### config.mk
export PLATFORM = ihp-sg13g2
export DESIGN_NAME = uart_rx_fifo
export DESIGN_NICKNAME = d
export VERILOG_FILES = /design/src/rtl/uart_rx_fifo.sv
export SDC_FILE = /design/constraint.sdc
export NUM_CORES = 1
export LEC_CHECK = 0
export BUFFER_PORTS_ARGS = -buffer_cell sg13g2_buf_4
export CORE_MARGIN = 20
export CORE_UTILIZATION = 45
export DETAILED_ROUTE_END_ITERATION = 8
export PLACE_DENSITY_LB_ADDON = 0.15
export SYNTH_ARGS = -nofsm -noshare
export SYNTH_HDL_FRONTEND = slang
export SYNTH_SLANG_ARGS = --single-unit
### constraint.sdc
create_clock -name clk -period 3.07 [get_ports clk]
set_clock_uncertainty 0.1 [all_clocks]
set_input_delay 0.1535 -clock clk [delete_from_list [all_inputs] [get_ports clk]]
set_output_delay 0.1535 -clock clk [all_outputs]
set_load 0.1 [all_outputs]
### src/rtl/uart_rx_fifo.sv
// uart_rx_fifo
//   Receive buffer that sits directly behind the UART deserializer. It captures
//   every completed frame, qualified by the one-cycle rx_data_valid strobe, into
//   a synchronous first-word-fall-through FIFO. Frames are presented to the host
//   over a valid/ready handshake. The receiver cannot be back-pressured, so a
//   frame that arrives while the FIFO is full is dropped and a sticky overflow
//   flag is raised.
//
// Parameters
//   DATA_WIDTH  width of one frame
//   ADDR_WIDTH  log2 of FIFO depth (DEPTH = 2**ADDR_WIDTH, must be >= 1)
//
// Ports
//   clk            in   system clock, rising edge
//   rst            in   synchronous active-high reset
//   rx_data        in   frame from deserializer
//   rx_data_valid  in   one-cycle write strobe
//   rd_ready       in   consumer accepts rd_data this cycle
//   rd_valid       out  rd_data holds the oldest unread frame
//   rd_data        out  head-of-FIFO frame (0 when empty)
//   fifo_count     out  number of stored frames, 0..DEPTH
//   full           out  fifo_count == DEPTH
//   empty          out  fifo_count == 0
//   overflow       out  sticky: a frame was dropped while full
//   ovf_clr        in   clears overflow (a coincident drop wins)
module uart_rx_fifo #(
  parameter int DATA_WIDTH = 8,
  parameter int ADDR_WIDTH = 3
) (
  input  logic                  clk,
  input  logic                  rst,
  input  logic [DATA_WIDTH-1:0] rx_data,
  input  logic                  rx_data_valid,
  input  logic                  rd_ready,
  output logic                  rd_valid,
  output logic [DATA_WIDTH-1:0] rd_data,
  output logic [ADDR_WIDTH:0]   fifo_count,
  output logic                  full,
  output logic                  empty,
  output logic                  overflow,
  input  logic                  ovf_clr
);

  localparam int DEPTH = 2 ** ADDR_WIDTH;

  logic [DATA_WIDTH-1:0] mem [DEPTH];

  // One extra pointer bit distinguishes full from empty when the index bits match.
  logic [ADDR_WIDTH:0] wr_ptr;
  logic [ADDR_WIDTH:0] rd_ptr;

  logic pop;
  logic push;
  logic drop;

  assign empty      = (wr_ptr == rd_ptr);
  assign full       = (wr_ptr[ADDR_WIDTH] != rd_ptr[ADDR_WIDTH]) &&
                      (wr_ptr[ADDR_WIDTH-1:0] == rd_ptr[ADDR_WIDTH-1:0]);
  assign fifo_count = wr_ptr - rd_ptr;
  assign rd_valid   = ~empty;

  assign pop  = rd_valid & rd_ready;
  // A pop in the same cycle frees the head slot, so a write into a full FIFO is
  // still accepted when the consumer is draining.
  assign push = rx_data_valid & (~full | pop);
  assign drop = rx_data_valid & full & ~pop;

  assign rd_data = rd_valid ? mem[rd_ptr[ADDR_WIDTH-1:0]] : '0;

  always_ff @(posedge clk) begin
    if (rst) begin
      wr_ptr   <= '0;
      rd_ptr   <= '0;
      overflow <= 1'b0;
    end else begin
      if (push) wr_ptr <= wr_ptr + 1'b1;
      if (pop)  rd_ptr <= rd_ptr + 1'b1;
      if (drop)
        overflow <= 1'b1;
      else if (ovf_clr)
        overflow <= 1'b0;
    end
  end

  // Storage carries no reset; a write strobe coincident with rst is ignored.
  always_ff @(posedge clk) begin
    if (push && !rst)
      mem[wr_ptr[ADDR_WIDTH-1:0]] <= rx_data;
  end

endmodule

==> run_results.csv, run 1 <==
group,metric,value,unit
clocking,cts-root-buf,"buf_4",
yosys,synth_compound_area_frac,0.01940,
sta,fmax,498.3,MHz
drt,initialDrtViolationCount,109,
power_and_ir_drop,internal_power,2.158,mW
yosys,seq_area_frac_synth,0.5610,
cells_and_area,num_antenna_cells,0,
worst_hold_path,worstHoldPathType,"register to register",
yosys,synth_cells,268,
sta,setup_violations,0,
global_route,grt_max_degree,17,
floorplan,dieHeight,161.4,um
place,io_buffers,28,
yosys,synth_top_area_frac,0.5610,
sta,hold_violations,0,
cells_and_area,utilization,0.5728,
drt,postRouteAntennaNets,0,
sta,setup_tns,0,ns
critical_path,crit_family,"buffers and inverters",
power_and_ir_drop,power_frac_seq,0.552,
drt,dr.pass1.iters,4,
clocking,clock_path_buffers,2,
power_and_ir_drop,power.density,351.6,nW/um^2
run,cap_violations,0,
global_route,overflow,0,
global_route,antenna_found_initial,0,
clocking,htreeDepth,4,
clocking,clk_pin_slew,0.03,ns
drt,route.vias.total,2304,
critical_path,arrival,1.75,ns
power_and_ir_drop,switching_share,0.2438,
global_route,grt_pass1_wl,16940,um
drt,via_per_inst,5.774,
critical_path,worst-path-max-fanout,8,
floorplan,num_rows,31,
clocking,cts_tree,"done",
global_route,grt_pass1_vias,2523,
sta,rsz0062_at_grt,"no",
yosys,synth.top_cells.by_count,"dfrbpq_1, mux2_1, mux4_1",
critical_path,cp-start-kind,"register",
status,violations,"fanout limit",
critical_path,slowest_delay,0.38,ns
yosys,synthDistinctLibCells,29,
sta,drv_fanout,1,
yosys,synth_ff_type,"dfrbpq_1",
yosys,synthTopCellsByArea,"dfrbpq_1, mux2_1, mux4_1",
yosys,avgSynthCellArea,24.77,um^2
yosys,synth_area,6637,um^2
clocking,cts.sinks,76,
drt,wire_per_inst,27.31,um
sta,fin_crit,2.007,ns
power_and_ir_drop,clockPowerShare,0.231,
critical_path,cp_cell_sequence,"xor2_1 -> nor4_2 -> buf_1 -> buf_4",
power_and_ir_drop,p_switching,695.8,uW
sta,period_share,0.6537,
cells_and_area,syn2layout_area_growth,22.33,%
drt,drc,0,
cells_and_area,nFillCells,702,
power_and_ir_drop,peakVddDrop,5.531,mV
floorplan,core,14170,um^2
critical_path,cp_num_buf_inv,2,
yosys,synth_top_cell_by_area,"dfrbpq_1",
critical_path,critPathKind,"register to output port",
yosys,synth-xor-area-share,0.03499,
yosys,yosys_warnings,1,
critical_path,cp.required,2.82,ns
status,status,"complete, but fails checks",
yosys,yosys.cell_count.top_type,"dfrbpq_1",
cells_and_area,ff_latch_area,3723,um^2
power_and_ir_drop,power_leakage,435.9,nW
clocking,cts_resized,0,
floorplan,dieArea,26060,um^2
cells_and_area,fin_nets,410,
sta,max_slew_margin,0.6662,
floorplan,io_pins,29,
floorplan,initial_core_util,0.4683,
critical_path,endpoint_kind,"output port",
drt,routed_wirelength,10900,um
yosys,synth_comb_area_leader,"multiplexers",
clocking,cts_buffers,17,
yosys,ys_ff_latch,76,
sta,worst_slew_pin_slew,0.8369,ns
place,hpwl,7671,um
cells_and_area,drive_gt1_frac,0.1353,
floorplan,die_w,161.4,um
power_and_ir_drop,pwr-share-comb,0.217,
place,gp_congestion,0.4842,
global_route,grt.total_usage,0.05980,
yosys,synthSimpleGateAreaFrac,0.09049,
yosys,synthMuxAreaShare,0.2668,
clocking,clock_latency,0.34,ns
sta,maxSlewViolCount,0,
floorplan,nWellTaps,0,
cells_and_area,multi_input_area,2732,um^2
critical_path,crit_path_top_delay_cell,"nor4_2",
power groups by stage:
stage	clock network, mW	logic [mW]	registers (mW)
floorplan	0	0.475	1.57
global placement	0	0.613	1.59
detailed placement	0	0.617	1.59
CTS	0.668	0.628	1.58
global route	0.708	0.657	1.58
finish	0.660	0.620	1.58
layer usage:
layer	GRT usage	routed length, um	vias up
Metal5	0	0	-
Metal2	0.1462	5712	1055
Metal1	-	-	1223
Metal4	0	80	0
Metal3	0.09846	5104	26
worst reg2reg max path, stage delays in order, from the launching register on:
cell	delay [ns]
dfrbpq_1	0.26
xnor2_1	0.15
nand4_1	0.15
nand4_1	0.71
mux2_1	0.28
layout make-up:
cell class | instances | share of cell area
tie | 76 | 0.06793
timing repair buffer | 50 | 0.08313
sequential | 76 | 0.4585
multi-input combinational | 173 | 0.3365
clock buffer | 17 | 0.04827
clock inverter | 4 | 0.002682
inverter | 3 | 0.002905
repair_timing:
action,in CTS,in global routing
setup buffers,0,0
endpoints found under the setup margin,0,0
hold buffers,12,0
hold endpoints to repair,71,0
path summary, 6_finish.rpt:
check                 start         to  slack [ns]  depth (start not counted)
setup / recovery  rd_ptr[1]      empty        1.06                          4
hold reg to reg   mem[5][1]  mem[5][1]        0.22                          1
setup reg to reg  rd_ptr[0]  mem[6][5]        1.28                          4
hold / removal    mem[5][1]  mem[5][1]        0.22                          1
through the flow:
step / instances / power [mW] / setup slack [ns] / area [um^2] / hold WS (ns)
after floorplan: 343 / 2.041 / 0.5653 / 7181 / 0.1678
after global placement: 366 / 2.201 / 1.305 / 7510 / 0.2085
after detailed placement: 366 / 2.206 / 1.279 / 7510 / 0.2114
after CTS: 399 / 2.872 / 1.011 / 8119 / 0.2204
after global routing: 399 / 2.949 / 0.9092 / 8119 / 0.2243
final: 399 / 2.854 / 1.063 / 8119 / 0.2164
state kept, by name, summed over array words and instances, names as in the netlist, named ones only:
signal    count
wr_ptr        4
rd_ptr        4
mem          64
overflow      1
cell usage in the layout (no fill, tap or decap):
| master | count |
|---|---|
| dlygate4sd3_1 | 12 |
| dfrbpq_1 | 76 |
| mux2_1 | 64 |
| nor4_2 | 3 |
| nor2_1 | 13 |
| nand2_1 | 10 |
| inv_1 | 5 |
| nand4_1 | 7 |
| mux4_1 | 16 |
| a22oi_1 | 1 |
| nor2b_1 | 4 |
| nand3_1 | 4 |
| tiehi | 76 |
| buf_8 | 16 |
| buf_4 | 29 |
| xor2_1 | 9 |
| or4_1 | 1 |
| or3_1 | 1 |
| xnor2_1 | 7 |
| inv_2 | 1 |
| nand2_2 | 3 |
| or2_2 | 1 |
| inv_4 | 1 |
| nor4_1 | 2 |
| nand2b_1 | 13 |
| a21oi_1 | 9 |
| buf_1 | 10 |
| and2_1 | 1 |
| o21ai_1 | 4 |
kinds of logic (layout without fill, tap and decap cells):
kind of cell           count (synthesis)  in the layout
buffers and inverters                 18             74
AO/OA/AOI/OAI                         14             14
XOR/XNOR                              16             16
AND/OR/NAND/NOR                       63             63
flip-flops                            76             76
multiplexers                          80             80
other                                  1             76
Note: power is estimated with default switching activity, not from simulation.
==> run 2: changes to the inputs <==
Clock period 3.07 ns to 1.9 ns, I/O delays scaled along.
==> run_results.csv, run 2 (same netlist as run 1, synthesis figures left out) <==
group,metric,value,unit
global_route,grt_pass1_vias,2555,
sta,fin_crit,1.741,ns
critical_path,endpoint_kind,"output port",
status,status,"complete, but fails checks",
critical_path,cp-start-kind,"register",
clocking,cts_buffers,17,
clocking,cts_resized,0,
floorplan,initial_core_util,0.4683,
drt,postRouteAntennaNets,0,
critical_path,critPathLaunch,"rd_ptr[1]",
clocking,clock_latency,0.33,ns
global_route,grt_pass1_wl,17720,um
sta,max_slew_margin,0.8161,
clocking,cts_tree,"done",
cells_and_area,final_common_cell,"tiehi",
critical_path,critPathKind,"register to output port",
drt,drc,0,
global_route,grt_util_metal2,0.1614,
global_route,top_usage_layer,"Metal2",
global_route,grt.total_usage,0.06200,
drt,routed_wirelength,11210,um
floorplan,num_rows,31,
power_and_ir_drop,peakVddDrop,9.850,mV
floorplan,die_w,161.4,um
power_and_ir_drop,power.density,568.9,nW/um^2
critical_path,arrival,1.55,ns
critical_path,worstRegToRegCells,5,
cells_and_area,drive_gt1_frac,0.1425,
global_route,grtUsagemetal4,0,
clocking,clk_pin_slew,0.03,ns
drt,route.vias.total,2310,
clocking,clock_path_buffers,2,
floorplan,nWellTaps,0,
critical_path,r2r_slack,0.23,ns
cells_and_area,num_antenna_cells,0,
sta,rsz0062_at_grt,"no",
clocking,cts-root-buf,"buf_4",
global_route,overflow,0,
status,violations,"fanout limit",
cells_and_area,largest_register_ffs,64,
power_and_ir_drop,total_power,4.720,mW
cells_and_area,utilization,0.5854,
drt,wire_per_inst,26.63,um
power_and_ir_drop,power_leakage,421.5,nW
sta,fmax,574.3,MHz
place,gp_congestion,0.4937,
drt,via_per_inst,5.487,
floorplan,dieArea,26060,um^2
cells_and_area,fin_nets,421,
cells_and_area,layout_common_cells,"tiehi, dfrbpq_1, mux2_1, buf_4, buf_1",
floorplan,io_pins,29,
clocking,htreeDepth,4,
critical_path,r2r_start,"wr_ptr[2]",
run,cap_violations,0,
sta,hold_violations,0,
global_route,grt_max_degree,17,
sta,period_share,0.9164,
drt,initialDrtViolationCount,90,
place,io_buffers,28,
worst_hold_path,worstHoldPathType,"primary input to register",
clocking,cts.sinks,76,
sta,setup_violations,0,
critical_path,worst-path-max-fanout,8,
drt,dr.pass1.iters,4,
sta,maxSlewViolCount,0,
sta,drv_fanout,1,
sta,worst_slew_pin_slew,0.4611,ns
critical_path,cp.required,1.70,ns
floorplan,core,14170,um^2
cells_and_area,nFillCells,716,
critical_path,reg2reg_to,"mem[1][5]",
floorplan,dieHeight,161.4,um
global_route,metal3_usage,0.09459,
place,hpwl,8056,um
critical_path,endpoint,"rd_data[6]",
global_route,antenna_found_initial,0,
cells_and_area,syn2layout_area_growth,25.01,%
[run 2: power by group]
group,switching (mW),internal [mW]
Clock,0.442,0.705
Sequential,0.0835,2.46
Combinational,0.627,0.403
Total,1.15,3.57
[run 2: layer usage]
metal	vias to the layer above	share of wire	wire, um
Metal5	-	0	0
Metal1	1262	-	-
Metal2	1029	0.55	6167
Metal3	19	0.44	4958
Metal4	0	0.0077	86
[run 2: area by class of cell]
| class | instances | area [um^2] | share of cell area |
|---|---|---|---|
| timing repair buffer | 61 | 760.2 | 0.09162 |
| tie | 76 | 551.6 | 0.06648 |
| multi-input combinational | 173 | 2738 | 0.3300 |
| clock buffer | 28 | 471.7 | 0.05686 |
| sequential | 76 | 3727 | 0.4492 |
| inverter | 3 | 27.22 | 0.003280 |
| clock inverter | 4 | 21.77 | 0.002624 |
[run 2: stage by stage]
step	instances	hold slack, ns	worst slack, ns	instance area, um^2	TNS [ns]
floorplan	343	0.1093	-0.4971	7194	-5.632
global placement	375	0.1605	0.2800	7591	0
global route	421	0.1787	0.03157	8297	0
CTS	419	0.1807	0.02100	8281	0
detailed placement	375	0.1651	0.2623	7591	0
finish	421	0.1876	0.1588	8297	0
[run 2: worst min path at each step]
| stage | startpoint | to | slack (ns) | depth (start not counted) |
|---|---|---|---|---|
| 4_1_cts | rst | wr_ptr[1] | 0.18 | 3 |
| 3_3_place_gp | rst | wr_ptr[1] | 0.16 | 2 |
| 3_5_place_dp | rst | wr_ptr[1] | 0.17 | 2 |
| 6_report | rst | wr_ptr[1] | 0.19 | 3 |
| 2_1_floorplan | rx_data_valid | overflow | 0.11 | 2 |
| 5_1_grt | rst | wr_ptr[1] | 0.18 | 3 |
[run 2: critical path, cell delays in order, from the launching register on]
cell	delay, ns
dfrbpq_1	0.28
xor2_1	0.28
nor4_2	0.09
buf_2	0.11
buf_1	0.13
a21oi_1	0.12
buf_4	0.20
[run 2: repair_timing]
item,CTS,global route
hold endpoints to repair,76,0
hold buffers,12,0
endpoints found under the setup margin,1,8
cloned,0,0
setup buffers,0,2
pin swaps,1,1
==> run 3: changes to the inputs <==
Settings changed: BUFFER_PORTS_ARGS -buffer_cell sg13g2_buf_4 to -buffer_cell sg13g2_buf_2, CORE_ASPECT_RATIO from default to 0.8.
==> run_results.csv, run 3 (same netlist as run 1, synthesis figures left out) <==
group,metric,value,unit
sta,worst_slew_pin_slew,0.4047,ns
clocking,cts_tree,"done",
power_and_ir_drop,clockPowerShare,0.245,
power_and_ir_drop,power_leakage,430.5,nW
sta,hold_violations,0,
floorplan,core,14330,um^2
critical_path,cp_num_buf_inv,2,
sta,period_share,0.9142,
global_route,grt.total_usage,0.06145,
power_and_ir_drop,total_power,4.662,mW
critical_path,crit_top_cell,"buf_2",
worst_hold_path,min_to,"mem[7][3]",
clocking,clock_path_buffers,2,
critical_path,r2r_slack,0.27,ns
sta,rsz0062_at_grt,"no",
clocking,cts.sinks,76,
global_route,grt_pass1_vias,2608,
drt,dr.pass1.iters,4,
global_route,grt_pass1_wl,17340,um
global_route,antenna_found_initial,0,
critical_path,worstRegToRegCells,5,
status,status,"complete, but fails checks",
global_route,grt_max_degree,17,
run,cap_violations,0,
sta,timing.hold.ws,0.2176,ns
power_and_ir_drop,switching_share,0.2478,
sta,setup_tns,0,ns
drt,postRouteAntennaNets,0,
sta,setup_violations,0,
global_route,top_usage_layer,"Metal2",
clocking,clock_latency,0.33,ns
place,dp.cells,374,
worst_hold_path,worstHoldPathType,"register to register",
sta,setup_ws,0.1631,ns
critical_path,critPathKind,"register to output port",
cells_and_area,final_common_cell,"tiehi",
power_and_ir_drop,p_switching,1.155,mW
critical_path,r2r_start,"rd_ptr[2]",
cells_and_area,num_antenna_cells,0,
floorplan,io_pins,29,
critical_path,cp.required,1.70,ns
cells_and_area,fin_nets,420,
global_route,grtUsagemetal4,0,
cells_and_area,largest_register_ffs,64,
cells_and_area,layout_common_cells,"tiehi, dfrbpq_1, mux2_1, buf_2, buf_1",
critical_path,crit_family,"buffers and inverters",
cells_and_area,ff_latch_area,3727,um^2
floorplan,initial_core_util,0.4633,
critical_path,cp_cell_sequence,"buf_2 -> mux4_1 -> nand2_1 -> a21oi_1 -> buf_2",
clocking,cts_buffers,17,
global_route,overflow,0,
place,hpwl,7939,um
critical_path,crit_path_top_delay_cell,"dfrbpq_1",
cells_and_area,multi_input_area,2738,um^2
drt,drc,0,
cells_and_area,syn2layout_area_growth,22.83,%
floorplan,dieArea,26130,um^2
place,io_buffers,28,
power_and_ir_drop,power_frac_seq,0.548,
drt,route.vias.total,2309,
floorplan,num_rows,28,
floorplan,die_w,175.8,um
critical_path,endpoint_kind,"output port",
place,gp_congestion,0.4650,
power_and_ir_drop,internal_power,3.507,mW
clocking,cts-root-buf,"buf_4",
drt,routed_wirelength,10980,um
critical_path,worst-path-max-fanout,7,
power_and_ir_drop,peakVddDrop,4.190,mV
clocking,htreeDepth,4,
global_route,grt_util_metal2,0.1456,
drt,via_per_inst,5.511,
sta,fmax,575.7,MHz
power_and_ir_drop,pwr-share-comb,0.207,
sta,max_slew_margin,0.8386,
worst_hold_path,hold_depth,1,
critical_path,reg2reg_to,"mem[0][6]",
floorplan,nWellTaps,0,
critical_path,cp-start-kind,"register",
worst_hold_path,hold_start,"mem[7][3]",
sta,drv_fanout,1,
drt,wire_per_inst,26.21,um
drt,initialDrtViolationCount,91,
place,pre_cts_ws,0.2768,ns
cells_and_area,drive_gt1_frac,0.1527,
floorplan,dieHeight,148.6,um
clocking,clk_pin_slew,0.03,ns
power_and_ir_drop,power.density,571.9,nW/um^2
global_route,metal3_usage,0.1050,
critical_path,arrival,1.54,ns
critical_path,slowest_delay,0.31,ns
sta,fin_crit,1.737,ns
cells_and_area,nFillCells,767,
sta,maxSlewViolCount,0,
cells_and_area,stdcell_count,419,
status,violations,"fanout limit",
-- run 3: cell types whose count changed in the layout (fill, tap and decap cells not counted) --
| cell | delta |
|---|---|
| buf_8 | +1 |
| buf_1 | -6 |
| buf_4 | -28 |
| buf_2 | +31 |
-- run 3: power by group through the flow --
stage | logic, mW | clock network (mW) | registers (mW)
floorplan | 0.774 | 0 | 2.53
global placement | 0.935 | 0 | 2.58
detailed placement | 0.937 | 0 | 2.58
CTS | 0.958 | 1.17 | 2.56
global route | 1.02 | 1.22 | 2.57
finish | 0.965 | 1.14 | 2.55
-- run 3: worst max path at each step --
stage                     depth (start not counted)          to      start  slack [ns]
after floorplan                                   4  rd_data[0]  wr_ptr[0]       -0.50
after global routing                              6  rd_data[3]  rd_ptr[1]        0.03
after global placement                            5   mem[0][6]  rd_ptr[2]        0.28
after CTS                                         5  rd_data[3]  rd_ptr[1]        0.09
final                                             5  rd_data[3]   register        0.16
after detailed placement                          5   mem[0][6]  wr_ptr[2]        0.28
-- run 3: per-stage QoR --
step,area [um^2],util
after global placement,7454,0.5203
after floorplan,7194,-
after CTS,8136,0.5679
final,8152,0.5690
after global routing,8152,0.5690
after detailed placement,7454,0.5203
-- run 3: per-layer routing --
layer | share of wire | routed length [um]
Metal2 | 0.53 | 5780
Metal3 | 0.47 | 5152
Metal4 | 0.0045 | 49
Metal5 | 0 | 0
-- run 3: final cells by class --
class | count | area share
Clock inverter | 4 | 0.002671
Clock buffer | 27 | 0.05698
Sequential cell | 76 | 0.4572
Inverter | 3 | 0.003339
Timing Repair Buffer | 60 | 0.07634
Tie cell | 76 | 0.06766
Multi-Input combinational cell | 173 | 0.3359
-- run 3: repair_timing --
action,CTS,global route
hold buffers,12,0
setup buffers,0,2
setup endpoints to repair,0,5
gates resized for setup,0,0
hold endpoints to repair,75,0
